### config.mk
export PLATFORM = ihp-sg13g2
export DESIGN_NAME = adc_serial_reader
export DESIGN_NICKNAME = d
export VERILOG_FILES = /design/src/rtl/adc_serial_reader.sv
export SDC_FILE = /design/constraint.sdc
export NUM_CORES = 1
export LEC_CHECK = 0
export BUFFER_PORTS_ARGS = -buffer_cell sg13g2_buf_4
export CAP_MARGIN = 20
export CORE_ASPECT_RATIO = 1.2
export CORE_MARGIN = 20
export CORE_UTILIZATION = 35
export DETAILED_ROUTE_END_ITERATION = 10
export REMOVE_ABC_BUFFERS = 1
export SKIP_LAST_GASP = 1
export SYNTH_ARGS = -nofsm -noshare
export SYNTH_HDL_FRONTEND = slang
export SYNTH_SLANG_ARGS = --single-unit
### constraint.sdc
create_clock -name clk -period 2.35 [get_ports clk]
set_clock_uncertainty 0.2 [all_clocks]
set_input_delay 0.235 -clock clk [delete_from_list [all_inputs] [get_ports clk]]
set_output_delay 0.235 -clock clk [all_outputs]
set_load 0.05 [all_outputs]
### src/rtl/adc_serial_reader.sv
// Master-side controller for an 8-bit serial ADC: frames chip-select, generates sclk,
// shifts the result in MSB first and presents it with a one-cycle data_valid strobe.
module adc_serial_reader #(
    parameter int CLK_DIV     = 25,
    parameter int CS_SETUP    = 75,
    parameter int CONV_CYCLES = 1000
) (
    input  logic       clk,
    input  logic       rst_n,
    input  logic       enable,
    input  logic       adc_dout,
    output logic       adc_cs_n,
    output logic       adc_sclk,
    output logic [7:0] audio_data,
    output logic       data_valid,
    output logic       busy
);

    localparam int CNT_MAX = (CLK_DIV > CS_SETUP)
                           ? ((CLK_DIV > CONV_CYCLES) ? CLK_DIV : CONV_CYCLES)
                           : ((CS_SETUP > CONV_CYCLES) ? CS_SETUP : CONV_CYCLES);
    localparam int CNT_W = $clog2(CNT_MAX + 1);

    localparam logic [CNT_W-1:0] SETUP_LAST = CNT_W'(CS_SETUP - 1);
    localparam logic [CNT_W-1:0] HALF_LAST  = CNT_W'(CLK_DIV - 1);
    localparam logic [CNT_W-1:0] WAIT_LAST  = CNT_W'(CONV_CYCLES - 1);

    typedef enum logic [2:0] {
        ST_IDLE,
        ST_SETUP,
        ST_SHIFT,
        ST_DONE,
        ST_WAIT
    } state_t;

    state_t           state, state_nxt;
    logic [CNT_W-1:0] cnt, cnt_nxt;
    logic             phase, phase_nxt;   // 0: sclk high half, 1: sclk low half
    logic [2:0]       bit_cnt, bit_nxt;
    logic [7:0]       shift_reg, shift_nxt;
    logic [7:0]       data_nxt;
    logic             cs_n_nxt, sclk_nxt, valid_nxt, busy_nxt;
    logic             dout_p0, dout_p1;
    logic             half_end;

    assign half_end = (cnt == HALF_LAST);

    // adc_dout is asynchronous to clk: two-flop synchronizer
    always_ff @(posedge clk or negedge rst_n) begin
        if (!rst_n) begin
            dout_p0 <= 1'b0;
            dout_p1 <= 1'b0;
        end else begin
            dout_p0 <= adc_dout;
            dout_p1 <= dout_p0;
        end
    end

    always_ff @(posedge clk or negedge rst_n) begin
        if (!rst_n) state <= ST_IDLE;
        else        state <= state_nxt;
    end

    always_comb begin
        state_nxt = state;
        case (state)
            ST_IDLE:  if (enable) state_nxt = ST_SETUP;
            ST_SETUP: if (cnt == SETUP_LAST) state_nxt = ST_SHIFT;
            ST_SHIFT: if (half_end && phase && bit_cnt == 3'd7) state_nxt = ST_DONE;
            ST_DONE:  state_nxt = ST_WAIT;
            ST_WAIT:  if (cnt == WAIT_LAST) state_nxt = enable ? ST_SETUP : ST_IDLE;
            default:  state_nxt = ST_IDLE;
        endcase
    end

    // Outputs are computed for the upcoming state so that every pin is a flop
    always_comb begin
        cnt_nxt   = '0;
        phase_nxt = phase;
        bit_nxt   = bit_cnt;
        shift_nxt = shift_reg;
        data_nxt  = audio_data;
        if (state_nxt == state && state != ST_IDLE && state != ST_DONE
            && !(state == ST_SHIFT && half_end))
            cnt_nxt = cnt + 1'b1;
        if (state == ST_SHIFT && half_end) begin
            phase_nxt = ~phase;
            if (!phase) shift_nxt = {shift_reg[6:0], dout_p1};
            else        bit_nxt   = bit_cnt + 3'd1;
        end
        if (state_nxt == ST_DONE) data_nxt = shift_reg;
        cs_n_nxt  = !(state_nxt == ST_SETUP || state_nxt == ST_SHIFT);
        sclk_nxt  = (state_nxt == ST_SHIFT) && !phase_nxt;
        valid_nxt = (state_nxt == ST_DONE);
        busy_nxt  = (state_nxt != ST_IDLE);
    end

    always_ff @(posedge clk or negedge rst_n) begin
        if (!rst_n) begin
            cnt        <= '0;
            phase      <= 1'b0;
            bit_cnt    <= 3'd0;
            shift_reg  <= 8'h00;
            audio_data <= 8'h00;
            adc_cs_n   <= 1'b1;
            adc_sclk   <= 1'b0;
            data_valid <= 1'b0;
            busy       <= 1'b0;
        end else begin
            cnt        <= cnt_nxt;
            phase      <= phase_nxt;
            bit_cnt    <= bit_nxt;
            shift_reg  <= shift_nxt;
            audio_data <= data_nxt;
            adc_cs_n   <= cs_n_nxt;
            adc_sclk   <= sclk_nxt;
            data_valid <= valid_nxt;
            busy       <= busy_nxt;
        end
    end

endmodule

After elaboration in Yosys (flattened, before gate mapping)
Index checks and enable logic that the tools add are counted.
- flip-flop bits (word level): 39
- bits of input ports: 4
- output and inout port bits: 12
- logic and storage cells: 52
- $add $sub $neg: 2
- equal/unequal tests: 13
- mux-type cells: 8
- bitwise operators: 1
- reduce and logical (&&, ||, !) cells: 16
- operator list (operator ; count):
    3-bit one-hot mux with 5 select lines ; 1
    3-bit by 2-bit equality test with 1-bit output, second input constant ; 4
    3-bit two-way mux ; 4
    10-bit by 1-bit adder with 10-bit output, second input constant ; 1
    10-bit equality test, second input constant ; 1
    10-bit by 5-bit equality test with 1-bit output, second input constant ; 1
    10-bit by 7-bit equality test with 1-bit output, second input constant ; 1
    10-bit two-way mux ; 1
    1-bit logical AND ; 7
    3-bit by 1-bit equality test with 1-bit output, second input constant ; 2
    3-bit equality test, second input constant ; 2
    3-bit nonzero test ; 2
    2-bit AND reduction ; 2
    3-bit by 1-bit adder with 3-bit output, second input constant ; 1
    3-bit equality test ; 1
    1-bit logical NOT ; 3
    3-bit logical NOT ; 1
    3-bit by 2-bit inequality test with 1-bit output, second input constant ; 1
    1-bit two-way mux ; 2
    1-bit logical OR ; 1
    1-bit inverter ; 1

Logic depth before layout (Yosys ltp)
Gate-level depths: netlist of run 1.
- word-level depth: 10
- depth in mapped cells: 6
- depth with buffers taken out: 6

Least setup slack after synthesis of run 1
Ideal clock, no wire load.
- path kind: reg2reg
- from: register cnt[5]
- to: register bit_cnt[2]
- library setup time: 122 ps
- data arrival time: 1013 ps
- required time: 2028 ps
- slack: 1014 ps
- cell stages (with the launch flop): 6
- buffers on the path: 0
- period minus slack after synthesis: 1336 ps
- cells stage by stage: dfrbpq_1 > or3_1 > or4_2 > nor4_2 > nand3_1 > xnor2_1
- cells in the longest elaborated chain, start to end: 3
- RTL lines (what ; RTL line ; RTL):
    from (decl) ; 37 ; logic [CNT_W-1:0] cnt, cnt_nxt;
    from (signal assigned) ; 110 ; cnt <= cnt_nxt;
    10-bit by 5-bit equality test with 1-bit output ; 46 ; assign half_end = (cnt == HALF_LAST);
    1-bit logical AND ; 86 ; if (state == ST_SHIFT && half_end) begin
    2-bit AND reduction (no source line) ; -- ;
    to (signal assigned) ; 112 ; bit_cnt <= bit_nxt;
    to (decl) ; 39 ; logic [2:0] bit_cnt, bit_nxt;
Every way passes these cells.
A chain may end at the register's enable or synchronous reset.

Final worst setup path of run 1
- from: register cnt[5]
- to: register shift_reg[6]
- cells in the longest elaborated chain, start to end: 3
- RTL lines (what ; RTL line ; RTL):
    10-bit by 5-bit equality test with 1-bit output ; 46 ;
    1-bit logical AND ; 86 ;
    2-bit AND reduction (no source line) ; -- ;
    to (signal assigned) ; 113 ; shift_reg <= shift_nxt;
    to (decl) ; 40 ; logic [7:0] shift_reg, shift_nxt;
Every way passes these cells.

==> impl_metrics.csv, run 1 <==
group,metric,value,unit
clock_network,post-cts-setup-buffer-count,0,
timing,setup_total_negative_slack,0,ns
setup_path,crit_slowest_cell,"sg13g2_nand2b_1",
setup_path,path_class,"flop to flop",
floorplan,coreArea,0.00830,mm2
timing,rsz0062_at_grt,"no",
route,drtIter0Drc,47,
power_and_ir_drop,cellLeakagePower,319,nW
cells_and_area,area.growth.synth_to_final,14.0,%
cells_and_area,largest_register_ffs,10,
run_status,status,"completed",
timing,finalHoldViolCount,0,
setup_path,crit_path_start_kind,"flop",
placed_design,place_congestion,0.484,
placed_design,post-dp-hpwl,3270,um
clock_network,worstSkewPairLatency,0.22,ns
cells_and_area,layout.cells.most_common,"sg13g2_dfrbpq_1",
setup_path,critical-path-max-stage-delay,0.27,ns
timing,worst_margin_slew,0.301,ns
clock_network,cts_repair_resize_count,0,
grt,grt_remaining_overflow,0,
flow_run,max_cap_violations,0,
cells_and_area,drive_above_1_share,16.1,%
route,remaining_drc_errors,0,
grt,first_global_vias,1184,
clock_network,clkTransAtPathRegs,0.04,ns
floorplan,start_util,36.6,%
power_and_ir_drop,ir_worst_vdd,7.88,mV
timing,hold_slack,0.0945,ns
yosys,postSynthRegisterBits,39,
setup_path,critPathCaptureType,"flop",
cells_and_area,post-route-cell-area,0.00347,mm2
setup_path,crit_path_cell_trace,"or3_1 -> nor4_1 -> and2_1 -> nand2b_1 -> mux2_1",
placed_design,preCtsSetupSlack,0.831,ns
floorplan,pin_count,16,
placed_design,numPortBuffers,15,
route,firstDrtPassIters,4,
cells_and_area,nets,173,
clock_network,clock_root_buffer,"sg13g2_buf_4",
timing,layout_worst_path_cycle_share,65.7,%
yosys,post_synth_instance_area,0.00304,mm2
setup_path,worstPathMaxFanout,8,
yosys,post_synth_inst_count,136,
timing,relSlewSlack,88.0,%
route,wire_per_inst,25.8,um
cells_and_area,mostFrequentLayoutCells,"sg13g2_dfrbpq_1, sg13g2_buf_4, sg13g2_mux2_1, sg13g2_and2_1, sg13g2_xnor2_1",
timing,slew_viol_final,0,
clock_network,ctsLongestPathBuffers,2,
setup_path,cp_data_required_time,2.25,ns
timing,finalWorstPathRequiredPeriod,1.54,ns
floorplan,die-area,0.0178,mm2
yosys,netlist-cell-type-count,26,
min_path,min_path_type,"input pin to flop",
cells_and_area,antenna_diode_count,0,
clock_network,h_tree_depth,3,
grt,antenna_found_initial,0,
yosys,syn_avg_cell_area,22.4,um2
setup_path,worst-endpoint-arrival,1.45,ns
yosys,synthesis.yosys.warnings,1,
floorplan,core.rowCount,26,
power_and_ir_drop,power_per_cell_area,341,mW/mm2
floorplan,chipWidth,125,um
route,ant_nets,0,
route,detail_route.vias_per_cell,6.39,
grt,grt.total_usage,3.74,%
timing,fanout_violations,0,
route,routed_wl,4340,um
timing,max_clock_freq,0.648,GHz
floorplan,n_tap_cell,0,
route,dr_total_vias,1074,
grt,largest_net_degree_at_the_start_of_global_routing,9,
grt,global_route_wire_length_before_repair,7240,um
clock_network,cts_tree,"built",
clock_network,clock_sinks,39,
floorplan,die_height,142,um
placed_design,detailed_place.area,0.00328,mm2
timing,worst_slack,0.806,ns
timing,finalSetupViolations,0,
yosys,synth_seq_area_share,62.8,%
clock_network,numCtsBuffers,9,
==> worst paths after layout <==
path,start,slack [ns],cells past startpoint,end
max reg2reg,cnt[5],0.81,5,shift_reg[6]
max in group asynchronous,rst_n,1.03,4,audio_data[1]
min,enable,0.09,4,adc_cs_n
max,cnt[5],0.81,5,shift_reg[6]
min reg2reg,bit_cnt[2],0.10,1,bit_cnt[2]
min in group asynchronous,rst_n,0.38,2,cnt[8]
==> Yosys cell counts, drive strengths merged <==
cell type  count  area [um2]
buf            3        27.2
dfrbpq        39        1910
or3            3        38.1
a21o           1        12.7
nor3           2        18.1
nand2          6        43.5
nor4           4        54.4
nor2b          3        27.2
o21ai          4        36.3
nand4          4        43.5
or2            1        9.07
xor2           5        72.6
nand3          4        36.3
a221oi         1        14.5
nand2b         7        68.9
or4            1        16.3
a21oi          1        9.07
and3           1        12.7
mux2          16         290
nand3b         2        25.4
xnor2          8         116
nor2           3        21.8
and2          12         109
inv            5        27.2
==> through the flow <==
| stage | total power, W | instances | util (%) |
|---|---|---|---|
| 2_1_floorplan | 0.000893 | 133 | - |
| 3_3_place_gp | 0.000905 | 155 | 39.5 |
| 3_5_place_dp | 0.000905 | 155 | 39.5 |
| 4_1_cts | 0.00119 | 167 | 41.6 |
| 5_1_grt | 0.00122 | 168 | 41.8 |
| 6_report | 0.00118 | 168 | 41.8 |
==> logic make-up (layout without fill, tap and decap cells) <==
kind of cell / count (synthesis) / after routing / share of synthesized area [%]
muxes: 16 / 16 / 9.55
buffers and inverters: 8 / 40 / 1.79
DFF: 39 / 39 / 62.8
AOI/OAI and AO/OA: 7 / 7 / 2.39
and+or+nand+nor: 53 / 53 / 17.2
xor gates and xnor gates: 13 / 13 / 6.21
==> power breakdown <==
group | switching (W) | total [W] | internal [W]
Clock | 0.000141 | 0.000283 | 0.000141
Combinational | 0.00000912 | 0.0000154 | 0.00000625
Sequential | 0.000000166 | 0.000882 | 0.000882
==> final cells by class <==
cell class	instances	area [um2]
Clock inverter	1	5.44
Sequential cell	39	1910
Fill cell	508	4840
Multi-Input combinational cell	89	1080
Clock buffer	9	131
Timing Repair Buffer	25	318
Inverter	5	27.2
==> critical path, delay by kind of cell (launching register included) <==
family / cells / cell delay [ns]
multiplexers: 1 / 0.20
flip-flops: 1 / 0.22
AND/OR/NAND/NOR: 4 / 0.81
==> timing repair <==
item | 4_1_cts | 5_1_grt
endpoints found under the hold margin | 2 | 4
hold buffers | 2 | 1
setup endpoints to repair | 0 | 0
==> per-layer routing <==
layer | up-vias | wire [um] | GRT usage (%)
Metal5 | - | 0 | 0
Metal4 | 0 | 76 | 0
Metal3 | 15 | 2010 | 6.14
Metal1 | 560 | - | -
Metal2 | 499 | 2260 | 9.26
(Power assumes the default switching activity.)
==> inputs of run 2 (changes only) <==
==> constraint.sdc (replaced) <==
create_clock -name clk -period 1.6 [get_ports clk]
set_clock_uncertainty 0.2 [all_clocks]
set_input_delay 0.16 -clock clk [delete_from_list [all_inputs] [get_ports clk]]
set_output_delay 0.16 -clock clk [all_outputs]
set_load 0.05 [all_outputs]
==> run 2 against run 1 <==
Against the previous run:
- non-clock buffer count is 3 higher
- sequential power is 47% higher
- clock-buffer cell count unchanged
- total power increased by 47%
- combinational power is 59% higher
- global-route usage about the same
- utilization grew 0.39 points
==> impl_metrics.csv, run 2 (synthesized netlist as in run 1, its figures left out) <==
group,metric,value,unit
grt,grt_remaining_overflow,0,
floorplan,pin_count,16,
timing,worst_margin_slew,0.226,ns
min_path,min_path_type,"flop to flop",
route,detail_route.vias_per_cell,6.13,
clock_network,h_tree_depth,3,
route,firstDrtPassIters,4,
grt,largest_net_degree_at_the_start_of_global_routing,9,
timing,relSlewSlack,91.0,%
cells_and_area,layout.cells.most_common,"sg13g2_dfrbpq_1",
setup_path,path_class,"flop to flop",
setup_path,critPathLaunch,"cnt[0]",
clock_network,ctsLongestPathBuffers,2,
setup_path,worst_r2r_startpoint,"cnt[0]",
grt,global_route_wire_length_before_repair,7060,um
cells_and_area,final_cell_count_no_fill,171,
cells_and_area,antenna_diode_count,0,
floorplan,core.rowCount,26,
power_and_ir_drop,ir_worst_vdd,6.36,mV
placed_design,dp_cells,157,
placed_design,place_congestion,0.483,
timing,layout_worst_path_cycle_share,93.4,%
floorplan,coreArea,0.00830,mm2
timing,setup_total_negative_slack,0,ns
power_and_ir_drop,power_per_cell_area,497,mW/mm2
placed_design,detailed_place.area,0.00330,mm2
setup_path,crit_path_start_kind,"flop",
floorplan,chipWidth,125,um
timing,finalHoldViolCount,0,
timing,finalSetupViolations,0,
route,routed_wl,4300,um
floorplan,die-area,0.0178,mm2
min_path,hold_path_startpoint,"bit_cnt[2]",
route,ant_nets,0,
setup_path,worst-endpoint-arrival,1.40,ns
route,remaining_drc_errors,0,
clock_network,cts_tree,"built",
cells_and_area,largest_register_ffs,10,
timing,max_clock_freq,0.669,GHz
setup_path,worstPathMaxFanout,7,
timing,finalWorstPathRequiredPeriod,1.49,ns
cells_and_area,final.fill_count,490,
setup_path,critPathCaptureType,"flop",
clock_network,clock_root_buffer,"sg13g2_buf_4",
timing,fanout_violations,0,
flow_run,max_cap_violations,0,
timing,slew_viol_final,0,
power_and_ir_drop,p_total,0.00174,W
route,wire_per_inst,25.1,um
route,dr_total_vias,1049,
clock_network,worstSkewPairLatency,0.23,ns
grt,first_global_vias,1130,
setup_path,regToRegSetupSlack,0.11,ns
cells_and_area,post-route-cell-area,0.00350,mm2
floorplan,n_tap_cell,0,
clock_network,cts_repair_resize_count,0,
grt,antenna_found_initial,0,
setup_path,worstSetupEndpoint,"cnt[8]",
setup_path,timing.rr.end,"cnt[8]",
clock_network,numCtsBuffers,9,
grt,grt.total_usage,3.75,%
run_status,status,"completed",
floorplan,die_height,142,um
setup_path,cp_data_required_time,1.51,ns
clock_network,clkTransAtPathRegs,0.04,ns
cells_and_area,drive_above_1_share,16.4,%
floorplan,start_util,36.6,%
setup_path,worst-r2r-cell-count,5,
placed_design,post-dp-hpwl,3260,um
cells_and_area,area.growth.synth_to_final,15.1,%
placed_design,numPortBuffers,15,
cells_and_area,mostFrequentLayoutCells,"sg13g2_dfrbpq_1, sg13g2_buf_4, sg13g2_mux2_1, sg13g2_and2_1",
cells_and_area,nets,176,
route,drtIter0Drc,108,
clock_network,clock_sinks,39,
timing,rsz0062_at_grt,"no",
power_and_ir_drop,cellLeakagePower,320,nW
run 2: changes by cell type in the layout (fill, tap and decap cells not counted):
cell                  delta
sg13g2_buf_1             +1
sg13g2_buf_2             +1
sg13g2_dlygate4sd3_1     +1
run 2: metal layers:
layer / part of all wire (%) / vias up / GRT usage [%] / routed length (um)
Metal1: - / 571 / - / -
Metal4: 1.4 / 0 / 0 / 61
Metal2: 57 / 464 / 10.2 / 2430
Metal5: 0 / - / 0 / 0
Metal3: 42 / 14 / 5.46 / 1810
run 2: area by class of cell:
type / count / area (um2) / share of cell area (%)
Sequential cell: 39 / 1910 / 54.6
Multi-Input combinational cell: 89 / 1080 / 30.7
Timing Repair Buffer: 28 / 350 / 10.0
Clock buffer: 9 / 131 / 3.73
Inverter: 5 / 27.2 / 0.778
Clock inverter: 1 / 5.44 / 0.156
run 2: worst min-delay path by stage:
stage                 end  slack (ns)  cells after the start
2_1_floorplan     dout_p1       -0.02                      0
3_3_place_gp      dout_p1       -0.01                      0
3_5_place_dp      dout_p1       -0.02                      0
4_1_cts        bit_cnt[1]        0.10                      1
5_1_grt        bit_cnt[2]        0.11                      1
6_report       bit_cnt[2]         0.1                      1
run 2: where the power goes:
group | internal [W] | switching (W)
logic | 0.0000109 | 0.0000136
clock network | 0.000208 | 0.000211
registers | 0.00130 | 0.000000262
run 2: stage by stage:
step	util, %	setup slack, ns	hold WS (ns)
final	42.2	0.106	0.0960
after global routing	42.2	0.00218	0.112
after CTS	42.2	0.101	0.101
after detailed placement	39.7	0.124	-0.0158
after global placement	39.7	0.151	-0.0130
after floorplan	-	0.0672	-0.0164
run 2: what timing repair did:
| item | 4_1_cts | 5_1_grt |
|---|---|---|
| endpoints found under the setup margin | 0 | 0 |
| setup buffers | 0 | 0 |
| hold buffers | 4 | 0 |
| endpoints found under the hold margin | 6 | 0 |
run 2: worst max-delay path, stage by stage (launching register included):
cell and delay [ns]:
sg13g2_dfrbpq_1 0.26, sg13g2_nand4_1 0.23, sg13g2_nor2_1 0.23, sg13g2_nand4_1 0.21, sg13g2_xnor2_1 0.14, sg13g2_and2_1 0.11
